$ cat src/rtl/entity_row_fetch_scheduler.sv
// Per-scanline sprite row fetcher: during hblank it scans the nine entity slots, fetches one
// 8-pixel sprite row per hit over a shared ROM port, and double-buffers the rows for the renderer.
module entity_row_fetch_scheduler #(
  parameter int H_ACTIVE  = 640,
  parameter int H_TOTAL   = 800,
  parameter int V_ACTIVE  = 480,
  parameter int V_TOTAL   = 525,
  parameter int TILE_PX   = 40,
  parameter int SCALE     = 5,
  parameter int NUM_SLOTS = 9
) (
  input  logic                    clk,
  input  logic                    rst_n,
  input  logic [9:0]              counter_H,
  input  logic [9:0]              counter_V,
  input  logic [14*NUM_SLOTS-1:0] entities,
  output logic                    rom_req,
  output logic [6:0]              rom_addr,
  input  logic                    rom_ack,
  input  logic [7:0]              rom_data,
  input  logic [3:0]              rd_slot,
  output logic                    rd_valid,
  output logic [3:0]              rd_col,
  output logic [1:0]              rd_orient,
  output logic [7:0]              rd_data,
  output logic                    overrun
);

  // ROM handshake: rom_req rises with rom_addr latched and both hold until a cycle with
  // rom_ack=1; that cycle is the transfer and rom_req falls on the next edge. A line swap
  // withdraws rom_req and any ack arriving in the swap cycle is discarded.
  typedef enum logic [1:0] {IDLE, SCAN, FETCH, DONE} state_t;

  state_t     state_q, state_d;
  logic [3:0] slot_q, slot_d;
  logic       rom_req_q, rom_req_d;
  logic [6:0] rom_addr_q, rom_addr_d;
  logic [3:0] cur_col_q, cur_col_d;
  logic [1:0] cur_or_q, cur_or_d;

  logic [3:0] tile_row_q, tile_row_d;
  logic [2:0] spr_row_q, spr_row_d;
  logic [2:0] scale_cnt_q, scale_cnt_d;
  logic       next_vis_q, next_vis_d;

  logic       back_valid_q  [NUM_SLOTS];
  logic [3:0] back_col_q    [NUM_SLOTS];
  logic [1:0] back_or_q     [NUM_SLOTS];
  logic [7:0] back_data_q   [NUM_SLOTS];
  logic       front_valid_q [NUM_SLOTS];
  logic [3:0] front_col_q   [NUM_SLOTS];
  logic [1:0] front_or_q    [NUM_SLOTS];
  logic [7:0] front_data_q  [NUM_SLOTS];

  logic [13:0] desc_a [NUM_SLOTS];
  logic [13:0] desc;
  logic        line_start, swap, hit, last_slot;
  logic        clear_back, write_back;

  for (genvar k = 0; k < NUM_SLOTS; k++) begin : g_desc
    assign desc_a[k] = entities[14*k +: 14];
  end

  assign line_start = (counter_H == 10'(H_ACTIVE));
  assign swap       = (counter_H == 10'(H_TOTAL - 1));
  assign desc       = (slot_q < 4'(NUM_SLOTS)) ? desc_a[slot_q] : '1;
  assign hit        = (desc[13:10] != 4'hF) && (desc[3:0] == tile_row_q);
  assign last_slot  = (slot_q == 4'(NUM_SLOTS - 1));

  // Trackers step once per line to describe line counter_V+1, using wrap counters
  // instead of dividing the line number by TILE_PX and SCALE.
  always_comb begin
    tile_row_d  = tile_row_q;
    spr_row_d   = spr_row_q;
    scale_cnt_d = scale_cnt_q;
    next_vis_d  = next_vis_q;
    if (line_start) begin
      if (counter_V == 10'(V_TOTAL - 1)) begin
        tile_row_d  = '0;
        spr_row_d   = '0;
        scale_cnt_d = '0;
        next_vis_d  = 1'b1;
      end else if (counter_V >= 10'(V_ACTIVE - 1)) begin
        next_vis_d = 1'b0;
      end else begin
        next_vis_d = 1'b1;
        if (scale_cnt_q == 3'(SCALE - 1)) begin
          scale_cnt_d = '0;
          spr_row_d   = spr_row_q + 3'd1;
          if (spr_row_q == 3'(TILE_PX / SCALE - 1)) begin
            tile_row_d = tile_row_q + 4'd1;
          end
        end else begin
          scale_cnt_d = scale_cnt_q + 3'd1;
        end
      end
    end
  end

  always_comb begin
    state_d    = state_q;
    slot_d     = slot_q;
    rom_req_d  = rom_req_q;
    rom_addr_d = rom_addr_q;
    cur_col_d  = cur_col_q;
    cur_or_d   = cur_or_q;
    clear_back = 1'b0;
    write_back = 1'b0;
    overrun    = 1'b0;
    case (state_q)
      IDLE: begin
        if (line_start) begin
          clear_back = 1'b1;
          slot_d     = '0;
          state_d    = next_vis_d ? SCAN : DONE;
        end
      end
      SCAN: begin
        if (hit) begin
          rom_addr_d = {desc[13:10], spr_row_q ^ {3{desc[9]}}};
          cur_col_d  = desc[7:4];
          cur_or_d   = desc[9:8];
          rom_req_d  = 1'b1;
          state_d    = FETCH;
        end else if (last_slot) begin
          state_d = DONE;
        end else begin
          slot_d = slot_q + 4'd1;
        end
      end
      FETCH: begin
        if (rom_ack) begin
          write_back = 1'b1;
          rom_req_d  = 1'b0;
          if (last_slot) begin
            state_d = DONE;
          end else begin
            slot_d  = slot_q + 4'd1;
            state_d = SCAN;
          end
        end
      end
      default: ;
    endcase
    if (swap) begin
      overrun    = (state_q == SCAN) || (state_q == FETCH);
      state_d    = IDLE;
      rom_req_d  = 1'b0;
      write_back = 1'b0;
    end
  end

  always_ff @(posedge clk or negedge rst_n) begin
    if (!rst_n) begin
      state_q     <= IDLE;
      slot_q      <= '0;
      rom_req_q   <= 1'b0;
      rom_addr_q  <= '0;
      cur_col_q   <= '0;
      cur_or_q    <= '0;
      tile_row_q  <= '0;
      spr_row_q   <= '0;
      scale_cnt_q <= '0;
      next_vis_q  <= 1'b1;
    end else begin
      state_q     <= state_d;
      slot_q      <= slot_d;
      rom_req_q   <= rom_req_d;
      rom_addr_q  <= rom_addr_d;
      cur_col_q   <= cur_col_d;
      cur_or_q    <= cur_or_d;
      tile_row_q  <= tile_row_d;
      spr_row_q   <= spr_row_d;
      scale_cnt_q <= scale_cnt_d;
      next_vis_q  <= next_vis_d;
    end
  end

  always_ff @(posedge clk or negedge rst_n) begin
    if (!rst_n) begin
      for (int k = 0; k < NUM_SLOTS; k++) begin
        back_valid_q[k]  <= 1'b0;
        back_col_q[k]    <= '0;
        back_or_q[k]     <= '0;
        back_data_q[k]   <= '0;
        front_valid_q[k] <= 1'b0;
        front_col_q[k]   <= '0;
        front_or_q[k]    <= '0;
        front_data_q[k]  <= '0;
      end
    end else begin
      if (swap) begin
        for (int k = 0; k < NUM_SLOTS; k++) begin
          front_valid_q[k] <= back_valid_q[k];
          front_col_q[k]   <= back_col_q[k];
          front_or_q[k]    <= back_or_q[k];
          front_data_q[k]  <= back_data_q[k];
        end
      end
      if (clear_back) begin
        for (int k = 0; k < NUM_SLOTS; k++) begin
          back_valid_q[k] <= 1'b0;
        end
      end else if (write_back) begin
        back_valid_q[slot_q] <= 1'b1;
        back_col_q[slot_q]   <= cur_col_q;
        back_or_q[slot_q]    <= cur_or_q;
        back_data_q[slot_q]  <= rom_data;
      end
    end
  end

  assign rom_req  = rom_req_q;
  assign rom_addr = rom_addr_q;

  // Invalid entries read as zero so stale column/data never leak to the renderer.
  always_comb begin
    rd_valid  = 1'b0;
    rd_col    = '0;
    rd_orient = '0;
    rd_data   = '0;
    if (rd_slot < 4'(NUM_SLOTS)) begin
      if (front_valid_q[rd_slot]) begin
        rd_valid  = 1'b1;
        rd_col    = front_col_q[rd_slot];
        rd_orient = front_or_q[rd_slot];
        rd_data   = front_data_q[rd_slot];
      end
    end
  end

endmodule

$ cat config.mk
export PLATFORM = asap7
export DESIGN_NAME = entity_row_fetch_scheduler
export DESIGN_NICKNAME = d
export VERILOG_FILES = /design/src/rtl/entity_row_fetch_scheduler.sv
export SDC_FILE = /design/constraint.sdc
export NUM_CORES = 1
export LEC_CHECK = 0
export BUFFER_PORTS_ARGS = -buffer_cell BUFx2_ASAP7_75t_R
export CORE_MARGIN = 1.2
export CORE_UTILIZATION = 60
export CORNER = BC
export CTS_CLUSTER_DIAMETER = 30
export DETAILED_ROUTE_END_ITERATION = 12
export PLACE_DENSITY = 0.82
export SETUP_SLACK_MARGIN = 15.0
export SYNTH_ARGS = -nofsm -noshare
export SYNTH_HDL_FRONTEND = slang
export SYNTH_SLANG_ARGS = --single-unit
$ cat constraint.sdc
# times in ps, capacitances in fF
create_clock -name clk -period 385 [get_ports clk]
set_clock_uncertainty 15 [all_clocks]
set_input_delay 38.5 -clock clk [delete_from_list [all_inputs] [get_ports clk]]
set_output_delay 38.5 -clock clk [all_outputs]
set_load 1 [all_outputs]
## Yosys cells after proc, flatten, opt, wreduce, memory -nomap -nowiden

Cells that the tools add are included.

- Output and inout port bits: 24
- Logic and storage cells: 206
- Flip-flop bits (word level): 301
- Bits of input ports: 161

- Reduce and logical (&&, ||, !) cells: 18
- Magnitude comparators: 6
- Eq/ne operators: 18
- Bitwise operators: 5
- Multiplexer cells: 73
- Add/sub/neg operators: 4

Operators by type and width:

| cell | count |
|---|---|
| bitwise mux 72 bit | 1 |
| binary-select mux 14 bit (select 4 bit) | 1 |
| 2-to-1 mux 4 bit | 13 |
| 2-to-1 mux 14 bit | 3 |
| 2-to-1 mux 8 bit | 5 |
| bitwise mux 36 bit | 1 |
| binary-select mux 8 bit (select 4 bit) | 1 |
| demux 8 bit (select 4 bit) | 1 |
| equality test 10 bit, second input constant | 3 |
| 2-to-1 mux 2 bit | 12 |
| bitwise mux 18 bit | 1 |
| 2-to-1 mux 3 bit | 6 |
| 2-to-1 mux 9 bit | 2 |
| 2-to-1 mux 1 bit | 17 |
| binary-select mux 4 bit (select 4 bit) | 1 |
| demux 4 bit (select 4 bit) | 1 |
| case mux 4 bit (3 select lines) | 1 |
| AND reduction 4 bit | 3 |
| greater-or-equal comparator 10 x 9 -> 1 bit, second input constant | 1 |
| greater-or-equal comparator 5 bit, second input constant | 2 |
| inverter 4 -> 5 bit | 2 |
| != test 3 bit, second input constant | 3 |
| bitwise OR 9 bit | 1 |
| adder 4 x 1 -> 4 bit, second input constant | 2 |
| other kinds (26) | 40 |

## Depth between registers and ports, before layout

Gate-level depths: netlist of run 1.

- Depth after elaboration: 10
- Gate-level depth with buffers: 12
- Mapped depth without buffers: 8

## Worst setup path after synthesis of run 1

OpenSTA, ideal clock, no wires.

- Path type: flip-flop to flip-flop
- Start point: register slot_q[1]
- End point: register back_col_q[4] in the netlist's numbering
- Buffers on the path: 6
- Data required time: 355.3 ps
- Arrival: 263.5 ps
- Cell stages (with the launch flop): 10
- Setup slack: 91.8 ps
- Period minus slack after synthesis: 293.2 ps
- Library setup time: 14.7 ps
- Path through: DFFASRHQNx1 > BUFx6f > BUFx2 > BUFx2 > BUFx2 > NOR2x1 > AND5x1 > BUFx2 > BUFx2 > OA21x2

- Longest elaborated chain between the ends: 6
- Elaborated cells between the ends (all ways): 7
- Classes of those cells: 2 x order compare; 3 x mux; 1 x bitwise; 1 x reduce/logical

Ends and longest elaborated chain:

| item | RTL line | RTL |
|---|---|---|
| start: declaration | 35 | `logic [3:0] slot_q, slot_d;` |
| start signal: assignment | 167 | `slot_q <= slot_d;` |
| inverter 4 -> 5 bit (not written as such) (*) | 206 | `back_col_q[slot_q] <= cur_col_q;` |
| greater-or-equal comparator 5 bit (not written as such) or less-than comparator 5 x 1 -> 1 bit (tied branches) | 206 |  |
| logical AND 1 bit (not written as such) | 206 |  |
| 2-to-1 mux 4 bit (not written as such) | 206 |  |
| demux 4 bit (select 4 bit) (*) | 206 |  |
| bitwise mux 36 bit (*) | 206 |  |
| end signal: indexed assignment | 206 |  |
| end: declaration | 47 | `logic [3:0] back_col_q [NUM_SLOTS];` |

Mark *: on every way between the ends. The rest lies on a longest branch, timed or not.
A chain may end at the register's enable or synchronous reset.

## Worst setup path after layout of run 1

- Start point: register slot_q[0]
- End point: register cur_col_q[0]

- Longest elaborated chain between the ends: 8
- Elaborated cells between the ends (all ways): 10
- Classes of those cells: 1 x order compare; 2 x eq/ne; 4 x mux; 1 x bitwise; 2 x reduce/logical

Ends and longest elaborated chain:

| item | RTL line | RTL |
|---|---|---|
| inverter 4 -> 5 bit (not written as such) | 66 | `assign desc = (slot_q < 4'(NUM_SLOTS)) ? desc_a[slot_q] : '1;` |
| binary-select mux 14 bit (select 4 bit) | 66 |  |
| 2-to-1 mux 14 bit (not written as such) (2 in series) | 66 |  |
| 2-to-1 mux 14 bit (*) | 66 |  |
| != test 4 bit or equality test 4 bit (tied branches) | 67 | `assign hit = (desc[13:10] != 4'hF) && (desc[3:0] == tile_row_q);` |
| logical AND 1 bit | 67 |  |
| AND reduction 2 bit (no line) | n/a |  |
| end signal: assignment | 170 | `cur_col_q <= cur_col_d;` |
| end: declaration | 38 | `logic [3:0] cur_col_q, cur_col_d;` |

Mark *: on every way between the ends. The rest lies on a longest branch, timed or not. The select of a mux whose other input is x is not followed.

==> impl_metrics.tcl, run 1 <==
set metrics [dict create \
    p_per_area_nw_per_um2 12500 \
    outcome "complete, no violations" \
    route.m3.wl_um 2547 \
    fin_util_pct 70.95 \
    vias 16860 \
    fp.coreArea_um2 383.2 \
    crit_type "flip-flop to flip-flop" \
    hold_path_class "input port to flip-flop" \
    synthArstFlopShare_pct 100.0 \
    cts_max_level 2 \
    total_leakage_power_nw 155.1 \
    rr_endpoint "cur_col_q[0]$_DFFE_PN0P_" \
    via_per_inst 7.419 \
    wl_m2_um 1622 \
    worst_pin_slew_ps 239.4 \
    arrival_ps 397 \
    synth_ff_type "DFFASRHQNx1" \
    final_hold_viol_count 0 \
    detail_route.wl_per_cell_um 2.244 \
    period_share_pct 92.42 \
    initial_utilization_pct 61.42 \
    cts.sinks 301 \
    ys_warn_count 1 \
    num_rows 72 \
    vdd.ir_drop.worst_mv 4.476 \
    gp_congestion 0.5711 \
    grt_pass1_wl_um 7989 \
    timing.max_cap.violations 0 \
    fin_nets 2267 \
    drt.antenna.violating_nets 0 \
    timing.hold.ws_ps 3.093 \
    clkLatencyLatePin_ps 72 \
    path_max_fanout 21 \
    clock-root-buffer "BUFx4" \
    synth_seq_cells 301 \
    setup.worst_path.start_class "flip-flop" \
    num_antenna_cells 0 \
    rsz0062_at_grt "false" \
    io_buffers 184 \
    critPathLaunch "slot_q[0]$_DFFE_PN0P_" \
    die_area_um2 493.0 \
    hpwl_um 3474 \
    syn_area_um2 235.3 \
    die_y_um 22.20 \
    period_needed_ps 355.8 \
    grt_usage_pct 12.52 \
    drc_errors 0 \
    drt_iter0_markers 492 \
    nFillCells 1988 \
    area_growth_pct 15.52 \
    synthCells 1643 \
    pin_count 185 \
    grt_pass1_vias 15570 \
    r2r_setup_slack_ps 29 \
    r2r-start "slot_q[0]$_DFFE_PN0P_" \
    layoutNonFillerInstCount 2272 \
    placed_cells 2176 \
    critPathRequiredTime_ps 426 \
    dr.pass1.iters 4 \
    cts_tree "done" \
    drive_above_1_share_pct 32.24 \
    r2r_cells 9 \
    clk_pin_slew_ps 12 \
    grt_overflow 0 \
    synth_area_per_cell_um2 0.1432 \
    fmax_mhz 2810 \
    synth-seq-area-share_pct 48.49 \
    drv_slew 0 \
    finalSetupViolations 0 \
    m4_length_um 757 \
    cts_buffer_depth 3 \
    die_w_um 22.20 \
    end_kind "flip-flop" \
    yosys.cell_types.count 38 \
    cts_setup_buffers 0 \
    topRoutingLayerUsed "M5" \
    cts_buffers 36 \
    crit_path_end "cur_col_q[0]$_DFFE_PN0P_" \
    grt_max_degree 79 \
    finalSetupTns_ps 0 \
    maxSlewHeadroom_pct 25.20 \
    wl_um 5098 \
]
-- report_power, final --
part / switching, W / internal, W / leakage (nW)
registers: 0.000138 / 0.00117 / 37.7
logic: 0.000561 / 0.000530 / 110
clock network: 0.000421 / 0.000575 / 7.63
-- routing by layer --
layer / vias up / track usage (%)
M7: - / 0
M6: 0 / 0
M5: 0 / 2.611
M4: 167 / 3.538
M3: 1384 / 25.89
M2: 9205 / 29.37
M1: 6100 / -
-- metrics by stage --
| step | power, W | setup slack (ps) | area, um^2 |
|---|---|---|---|
| 2_1_floorplan | 0.002251 | 91.83 | 248.5 |
| 3_5_place_dp | 0.002401 | 33.17 | 260.2 |
| 3_3_place_gp | 0.002385 | 37.72 | 260.2 |
| 4_1_cts | 0.003387 | 31.07 | 271.7 |
| 5_1_grt | 0.003485 | 19.31 | 271.9 |
| 6_report | 0.003398 | 29.16 | 271.9 |
-- layout make-up --
| type | count | area, um^2 | area share (%) |
|---|---|---|---|
| Multi-Input combinational cell | 1046 | 104.3 | 38.36 |
| Inverter | 166 | 7.261 | 2.671 |
| Clock inverter | 3 | 0.2479 | 0.09117 |
| Clock buffer | 57 | 8.763 | 3.223 |
| Sequential cell | 301 | 114.1 | 41.97 |
| Timing Repair Buffer | 254 | 19.84 | 7.299 |
| Tie cell | 301 | 13.17 | 4.843 |
| Tap cell | 144 | 4.199 | 1.545 |
-- sequential cells by signal, indices dropped and copies added, names as in the netlist --
| register | count |
|---|---|
| back_col_q | 36 |
| back_data_q | 72 |
| back_or_q | 18 |
| back_valid_q | 9 |
| cur_col_q | 4 |
| cur_or_q | 2 |
| front_col_q | 36 |
| front_data_q | 72 |
| front_or_q | 18 |
| front_valid_q | 9 |
| next_vis_q | 1 |
| rom_addr | 7 |
| rom_req | 1 |
| scale_cnt_q | 3 |
| slot_q | 4 |
| spr_row_q | 3 |
| state_q | 2 |
| tile_row_q | 4 |
-- critical path: stages (launching register included) --
cell and delay [ps]:
DFFASRHQNx1 58, INVx1 45, OA211x2 51, OAI21x1 9, AND5x1 29, AND5x1 30
AND4x1 27, NAND2x1 27, BUFx3 31, AOI21x1 11
-- synth_stat cells, types with 6 or more instances --
master       count  area, um^2
AND2x2         178       15.57
OR4x1            9      0.9185
AO32x1           9       1.050
AND3x1          60       5.249
NAND2x1        139       12.16
OA211x2        112       13.06
AOI21x1        169       19.71
AO221x1          7       1.021
AND4x1           7      0.7144
XNOR2x2          6      0.9623
BUFx2          120       8.748
OA21x2          59       6.022
INVx1          166       7.261
OR3x1           36       3.149
OAI21x1         24       2.799
DFFASRHQNx1    301       114.1
AO21x1         127       11.11
NOR2x1          77       6.736
-- cells in the final DEF, fill, tap and decap left out, types with 3 or more instances in the layout --
master / instances
AOI21x1: 169
OAI21x1: 24
AND4x1: 7
AND3x1: 59
AO21x1: 127
BUFx3: 21
DFFASRHQNx1: 301
OR4x1: 9
NOR2x1: 77
XNOR2x2: 6
INVx1: 166
BUFx6f: 14
AO32x1: 9
AO211x2: 3
BUFx2: 231
AO221x1: 7
NAND2x1: 138
BUFx8: 37
AND5x1: 3
OR5x1: 4
OA211x2: 112
OA21x2: 59
AND2x2: 178
BUFx4: 5
OR3x1: 36
TIEHIx1: 301
-- kinds of logic after synthesis --
family                 Yosys count  share of synthesized area [%]
flip-flops                     301                          48.49
XOR/XNOR                         9                         0.6195
buffers and inverters          295                          7.261
AND/OR/NAND/NOR                524                          19.83
other                            1                        0.01859
AO/OA/AOI/OAI                  513                          23.79
-- worst min-delay path by stage --
| stage | from | endpoint | depth (start not counted) |
|---|---|---|---|
| 5_1_grt | rom_data[3] | back_data_q[67]$_DFFE_PN0P_ | 4 |
| 3_5_place_dp | rom_addr[6]$_DFFE_PN0P_ | rom_addr[6]$_DFFE_PN0P_ | 1 |
| 6_report | rom_data[4] | back_data_q[68]$_DFFE_PN0P_ | 4 |
| 4_1_cts | rom_data[2] | back_data_q[58]$_DFFE_PN0P_ | 4 |
| 3_3_place_gp | back_data_q[47]$_DFFE_PN0P_ | front_data_q[47]$_DFFE_PN0P_ | 1 |
| 2_1_floorplan | rst_n | next_vis_q$_DFF_PN1_ | 0 |
-- what timing repair did --
| item | 4_1_cts | 5_1_grt |
|---|---|---|
| endpoints found under the hold margin | 201 | 7 |
| gates resized for setup | 0 | 0 |
| hold buffers | 34 | 2 |
Power figures use the tool's default switching activity.
==> run 2: changes to the inputs <==
ABC_AREA = 1   (was default)
==> run 2 against run 1 <==
  * Highest routed layer unchanged
  * Routed wire length up 0.49%
  * Maximum frequency is 1.5% higher
  * Clock power about the same
  * Non-clock buffer count is 1 higher
  * Largest power group unchanged
  * Sequential share of layout area decreased by 0.41 points
  * Register-to-register slack better by 5 ps
  * Count of clock-buffer cells in the layout is 3 lower
  * Sequential power grew 12%
  * Sequential cell count is the same
==> impl_metrics.tcl, run 2 <==
set metrics [dict create \
    path_max_fanout 20 \
    clk_pin_slew_ps 12 \
    slowest_stage "DFFASRHQNx1" \
    crit_family "simple AND/OR/NAND/NOR gates" \
    cts_max_level 2 \
    rsz0062_at_grt "false" \
    synth_ff_type "DFFASRHQNx1" \
    io_buffers 184 \
    syn_area_um2 237.6 \
    synth-seq-area-share_pct 48.03 \
    path_cells "INVx4 -> NOR2x1 -> AOI22x1 -> AOI21x1 -> NOR2x1 -> XOR2x2 -> NOR2x1 -> NAND3x2 -> AND2x2 -> OAI21x1" \
    synth_compound_area_share_pct 23.20 \
    synth_xor_area_share_pct 0.6076 \
    vias 16830 \
    synth_commonest_cells "AO21x1, DFFASRHQNx1, NOR2x1" \
    drive_above_1_share_pct 17.94 \
    drv_slew 0 \
    area_growth_pct 15.57 \
    synthArstFlopShare_pct 100.0 \
    vdd.ir_drop.worst_mv 5.243 \
    grt_pass1_wl_um 8065 \
    grt_overflow 0 \
    period_needed_ps 350.5 \
    timing.max_cap.violations 0 \
    dr.pass1.iters 4 \
    timing.hold.ws_ps 5.183 \
    cts_buffers 36 \
    drt.antenna.violating_nets 0 \
    finalSetupTns_ps 0 \
    clkLatencyLatePin_ps 72 \
    final_hold_viol_count 0 \
    grt_pass1_vias 15710 \
    synth_comb_area_leader "compound AO/OA/AOI/OAI gates" \
    nFillCells 1993 \
    grt_max_degree 92 \
    worst_pin_slew_ps 275.7 \
    drt_iter0_markers 509 \
    total_leakage_power_nw 138.3 \
    initial_utilization_pct 60.82 \
    yosysMostFrequentCell "AO21x1" \
    period_share_pct 91.03 \
    die_y_um 22.30 \
    hold_path_class "input port to flip-flop" \
    path_buf_inv 1 \
    maxSlewHeadroom_pct 13.85 \
    synth_fa_ha_area_share_pct 0 \
    synthTopCellsByArea "DFFASRHQNx1, AO21x1, NOR2x1, INVx1, BUFx2" \
    timing.critical_path.mode_cell "NOR2x1" \
    p_per_area_nw_per_um2 13580 \
    cts_tree "done" \
    num_antenna_cells 0 \
    drc_errors 0 \
    grt_usage_pct 12.26 \
    critPathRequiredTime_ps 425 \
    setup.worst_path.start_class "flip-flop" \
    layout_commonest_cell "AO21x1" \
    end_kind "flip-flop" \
    cts_buffer_depth 3 \
    pin_count 185 \
    cts_setup_buffers 0 \
    hpwl_um 3489 \
    gp_congestion 0.5769 \
    fin_nets 2386 \
    synth_seq_cells 301 \
    finalSetupViolations 0 \
    fmax_mhz 2853 \
    crit_type "flip-flop to flip-flop" \
    max_stage_delay_ps 67 \
    synth_area_per_cell_um2 0.1358 \
    cts.sinks 301 \
    synthCells 1749 \
    num_rows 73 \
    die_w_um 22.30 \
    outcome "complete, no violations" \
    yosys.cell_types.count 37 \
    largestRegisters "back_data_q: 72 flops, front_data_q: 72 flops" \
    synthSimpleGateAreaFrac_pct 19.84 \
    detail_route.wl_per_cell_um 2.142 \
    die_area_um2 497.2 \
    via_per_inst 7.035 \
    clock-root-buffer "BUFx4" \
    final_cell_mix "AO21x1, DFFASRHQNx1, TIEHIx1, NOR2x1, BUFx2" \
    ys_warn_count 1 \
    wl_um 5123 \
    arrival_ps 391 \
    synth_top_area_cell "DFFASRHQNx1" \
    synth_top_cell_area_share_pct 48.03 \
    fp.coreArea_um2 390.6 \
]
==> run 2: worst min-delay path, cell delays in order <==
cell	delay, ps
BUFx2	13
NOR3x1	11
AND3x1	12
OA21x2	14
AO21x1	15
==> run 2: layout make-up <==
class	instances	area, um^2	share of cell area [%]
Tap cell	146	4.257	1.551
Sequential cell	301	114.1	41.56
Inverter	237	10.53	3.834
Tie cell	301	13.17	4.796
Clock buffer	54	8.748	3.186
Timing Repair Buffer	255	19.54	7.116
Clock inverter	5	0.3937	0.1434
Multi-Input combinational cell	1093	103.8	37.81
==> run 2: stage by stage <==
step | instances | power, W | cell area [um^2] | setup slack [ps] | util [%]
3_3_place_gp | 2290 | 0.002701 | 262.3 | 44.45 | 67.14
5_1_grt | 2392 | 0.003839 | 274.5 | 22.00 | 70.28
6_report | 2392 | 0.003729 | 274.5 | 34.53 | 70.28
2_1_floorplan | 2049 | 0.002568 | 250.7 | 110.8 | -
3_5_place_dp | 2290 | 0.002722 | 262.3 | 39.09 | 67.14
4_1_cts | 2391 | 0.003727 | 274.5 | 36.95 | 70.27
==> run 2: cells by family (layout without fill, tap and decap cells) <==
logic type	after synthesis	count (layout)
flops	301	301
simple gates	513	513
compound gates	571	571
xor+xnor	9	9
other cells	1	301
buf+inv	354	551
==> run 2: worst paths after layout <==
check | slack [ps] | start | depth (start not counted) | endpoint
worst max-delay path | 35 | slot_q[0]$_DFFE_PN0P_ | 10 | slot_q[2]$_DFFE_PN0P_
worst min-delay path | 5 | counter_H[8] | 5 | scale_cnt_q[0]$_DFFE_PN0P_
worst max register to register | 35 | slot_q[0]$_DFFE_PN0P_ | 10 | slot_q[2]$_DFFE_PN0P_
worst min register to register | 24 | back_valid_q[5]$_DFFE_PN0P_ | 1 | back_valid_q[5]$_DFFE_PN0P_
max in group asynchronous | 181 | rst_n | 6 | next_vis_q$_DFF_PN1_
min in group asynchronous | 13 | rst_n | 6 | front_data_q[39]$_DFFE_PN0P_
==> run 2: repair_timing <==
| action | 4_1_cts | 5_1_grt |
|---|---|---|
| hold endpoints to repair | 150 | 2 |
| hold buffers | 42 | 1 |
| gates resized for setup | 0 | 0 |
==> run 2: report_power, final <==
group / total [W] / switching [W] / internal (W)
registers: 0.00147 / 0.000176 / 0.00129
clock network: 0.00100 / 0.000421 / 0.000584
logic: 0.00125 / 0.000714 / 0.000539
total: 0.00373 / 0.00131 / 0.00242
==> run 2: layer usage <==
metal	wire length [um]	GRT usage, %
M7	0	0
M4	810	3.512
M5	182	2.955
M2	1667	29.53
M3	2462	24.31
M6	0	0
==> run 3: changes to the inputs <==
CELL_PAD_IN_SITES_DETAIL_PLACEMENT = 0   (was default)
CELL_PAD_IN_SITES_GLOBAL_PLACEMENT = 1   (was default)
CORE_UTILIZATION = 52   (was 60)
GPL_TIMING_DRIVEN = 0   (was default)
PLACE_DENSITY = default   (was 0.82)
PLACE_DENSITY_LB_ADDON = 0.1   (was default)
clock period = 422 ps   (was 385 ps; I/O delays follow)
==> run 3 against run 2 <==
  * Via count is 0.87% higher
  * Critical path type is now input port to output pin
  * Total power down 11%
  * Global-route usage shrank 0.15 points
==> impl_metrics.tcl, run 3 (synthesis results as in run 2) <==
set metrics [dict create \
    hold_path_class "input port to flip-flop" \
    grt_max_degree 102 \
    topRoutingLayerUsed "M5" \
    crit_type "input port to output pin" \
    final_hold_viol_count 0 \
    initial_utilization_pct 52.88 \
    combinationalPowerShare_pct 38.0 \
    pin_count 185 \
    outcome "complete, no violations" \
    end_kind "output pin" \
    via_per_inst 6.976 \
    cts.sinks 301 \
    finalSetupViolations 0 \
    cts_buffers 17 \
    worst_pin_slew_ps 246.0 \
    drv_slew 0 \
    vias 16970 \
    finalSetupTns_ps 0 \
    die_w_um 23.77 \
    slowest_stage "BUFx2" \
    arrival_ps 261 \
    wl_m2_um 2033 \
    cts_max_level 1 \
    p_clk_share_pct 23.4 \
    grt_usage_pct 12.10 \
    drt_iter0_markers 376 \
    grt_overflow 0 \
    clk_pin_slew_ps 16 \
    path_max_fanout 10 \
    m4_length_um 700 \
    vdd.ir_drop.worst_mv 6.054 \
    max_stage_delay_ps 33 \
    detail_route.wl_per_cell_um 2.348 \
    p_seq_share_pct 38.6 \
    timing.critical_path.mode_cell "BUFx2" \
    largestRegisters "back_data_q: 72 flops, front_data_q: 72 flops" \
    critPathRequiredTime_ps 365 \
    dp_slack_ps 110.0 \
    finalPower_w 0.003317 \
    path_cells "BUFx2 -> INVx1 -> BUFx2 -> BUFx2 -> AO21x1 -> AND3x1 -> NOR2x1 -> AO22x1 -> AND2x2 -> BUFx2" \
    drt.antenna.violating_nets 0 \
    setup.worst_path.start_class "input port" \
    hpwl_um 4290 \
    drive_above_1_share_pct 19.02 \
    placed_area_um2 269.0 \
    p_sw_w 0.001207 \
    rsz0062_at_grt "false" \
    period_share_pct 75.44 \
    maxSlewHeadroom_pct 23.12 \
    cts_tree "done" \
    post_cts_resized 0 \
    internal-power_w 0.002110 \
    final_cell_mix "AO21x1, BUFx2, DFFASRHQNx1, TIEHIx1, NOR2x1" \
    die_y_um 23.77 \
    io_buffers 175 \
    gp_congestion 0.5923 \
    wl_um 5712 \
    fin_nets 2428 \
    fmax_mhz 3141 \
    finalInstanceArea_um2 277.2 \
    clock-root-buffer "BUFx8" \
    worst_slack_ps 103.7 \
    area_growth_pct 16.69 \
    die_area_um2 565.2 \
    cts_buffer_depth 3 \
    period_needed_ps 318.3 \
    drc_errors 0 \
    timing.max_cap.violations 0 \
    total_leakage_power_nw 141.3 \
    grt_pass1_vias 15680 \
    layout_commonest_cell "AO21x1" \
    dr.pass1.iters 4 \
    fp.coreArea_um2 449.2 \
    clkLatencyLatePin_ps 68 \
    num_rows 78 \
    p_per_area_nw_per_um2 11970 \
    swShare_pct 36.40 \
    route.m3.wl_um 2808 \
    num_antenna_cells 0 \
    grt_pass1_wl_um 8677 \
]
-- run 3: cell count changes in the layout (fill, tap and decap cells not counted), moves of 2 or more --
cell	before	now
BUFx12	2	0
BUFx4	5	0
BUFx6f	9	7
BUFx4f	0	2
BUFx3	20	6
INVx3	4	1
BUFx8	39	7
BUFx2	233	302
BUFx16f	0	17
-- run 3: stage by stage --
step                instances  hold WS, ps  utilization, %
floorplan                2049        1.408               -
global placement         2380        23.09           59.66
detailed placement       2383        23.43           59.89
CTS                      2432       0.1439           61.69
global route             2433       0.3120           61.71
finish                   2433        1.298           61.71
-- run 3: final cells by class --
type,instances,area [um^2]
timing repair buffer,199,15.32
sequential,301,114.1
tap,156,4.549
fill,2497,172.0
clock buffer,26,6.080
clock inverter,3,0.5686
multi-input combinational,1093,103.7
buffer,117,9.185
tie,301,13.17
inverter,237,10.53
-- run 3: worst paths after layout --
path,start,end,slack (ps),cells past startpoint
min in group asynchronous,rst_n,front_col_q[22]$_DFFE_PN0P_,3,5
worst max-delay path,rd_slot[0],rd_data[1],104,10
max in group asynchronous,rst_n,front_data_q[57]$_DFFE_PN0P_,214,7
worst min register to register,next_vis_q$_DFF_PN1_,next_vis_q$_DFF_PN1_,23,1
worst min-delay path,rom_data[3],back_data_q[51]$_DFFE_PN0P_,1,3
worst max register to register,slot_q[1]$_DFFE_PN0P_,slot_q[2]$_DFFE_PN0P_,109,12
-- run 3: power by group through the flow --
stage,sequential [W],clock (W),combinational (W)
floorplan,0.00129,0,0.00105
global placement,0.00132,0,0.00124
detailed placement,0.00130,0,0.00125
CTS,0.00128,0.000781,0.00126
global route,0.00129,0.000811,0.00133
finish,0.00128,0.000776,0.00126
-- run 3: per-layer routing --
metal | vias to the layer above | GRT usage, %
M4 | 126 | 3.448
M1 | 6375 | -
M5 | 0 | 2.429
M7 | - | 0
M6 | 0 | 0
M3 | 1151 | 24.92
M2 | 9321 | 28.57
-- run 3: timing repair --
action	CTS	global route
hold buffers	20	1
setup endpoints to repair	0	0
endpoints found under the hold margin	162	1
setup buffers	0	0
-- run 3: worst max-delay path: cells and delay by family --
family / cells / cell delay (ps)
buffers and inverters: 5 / 118
AND/OR/NAND/NOR: 3 / 52
AO/OA/AOI/OAI: 2 / 42
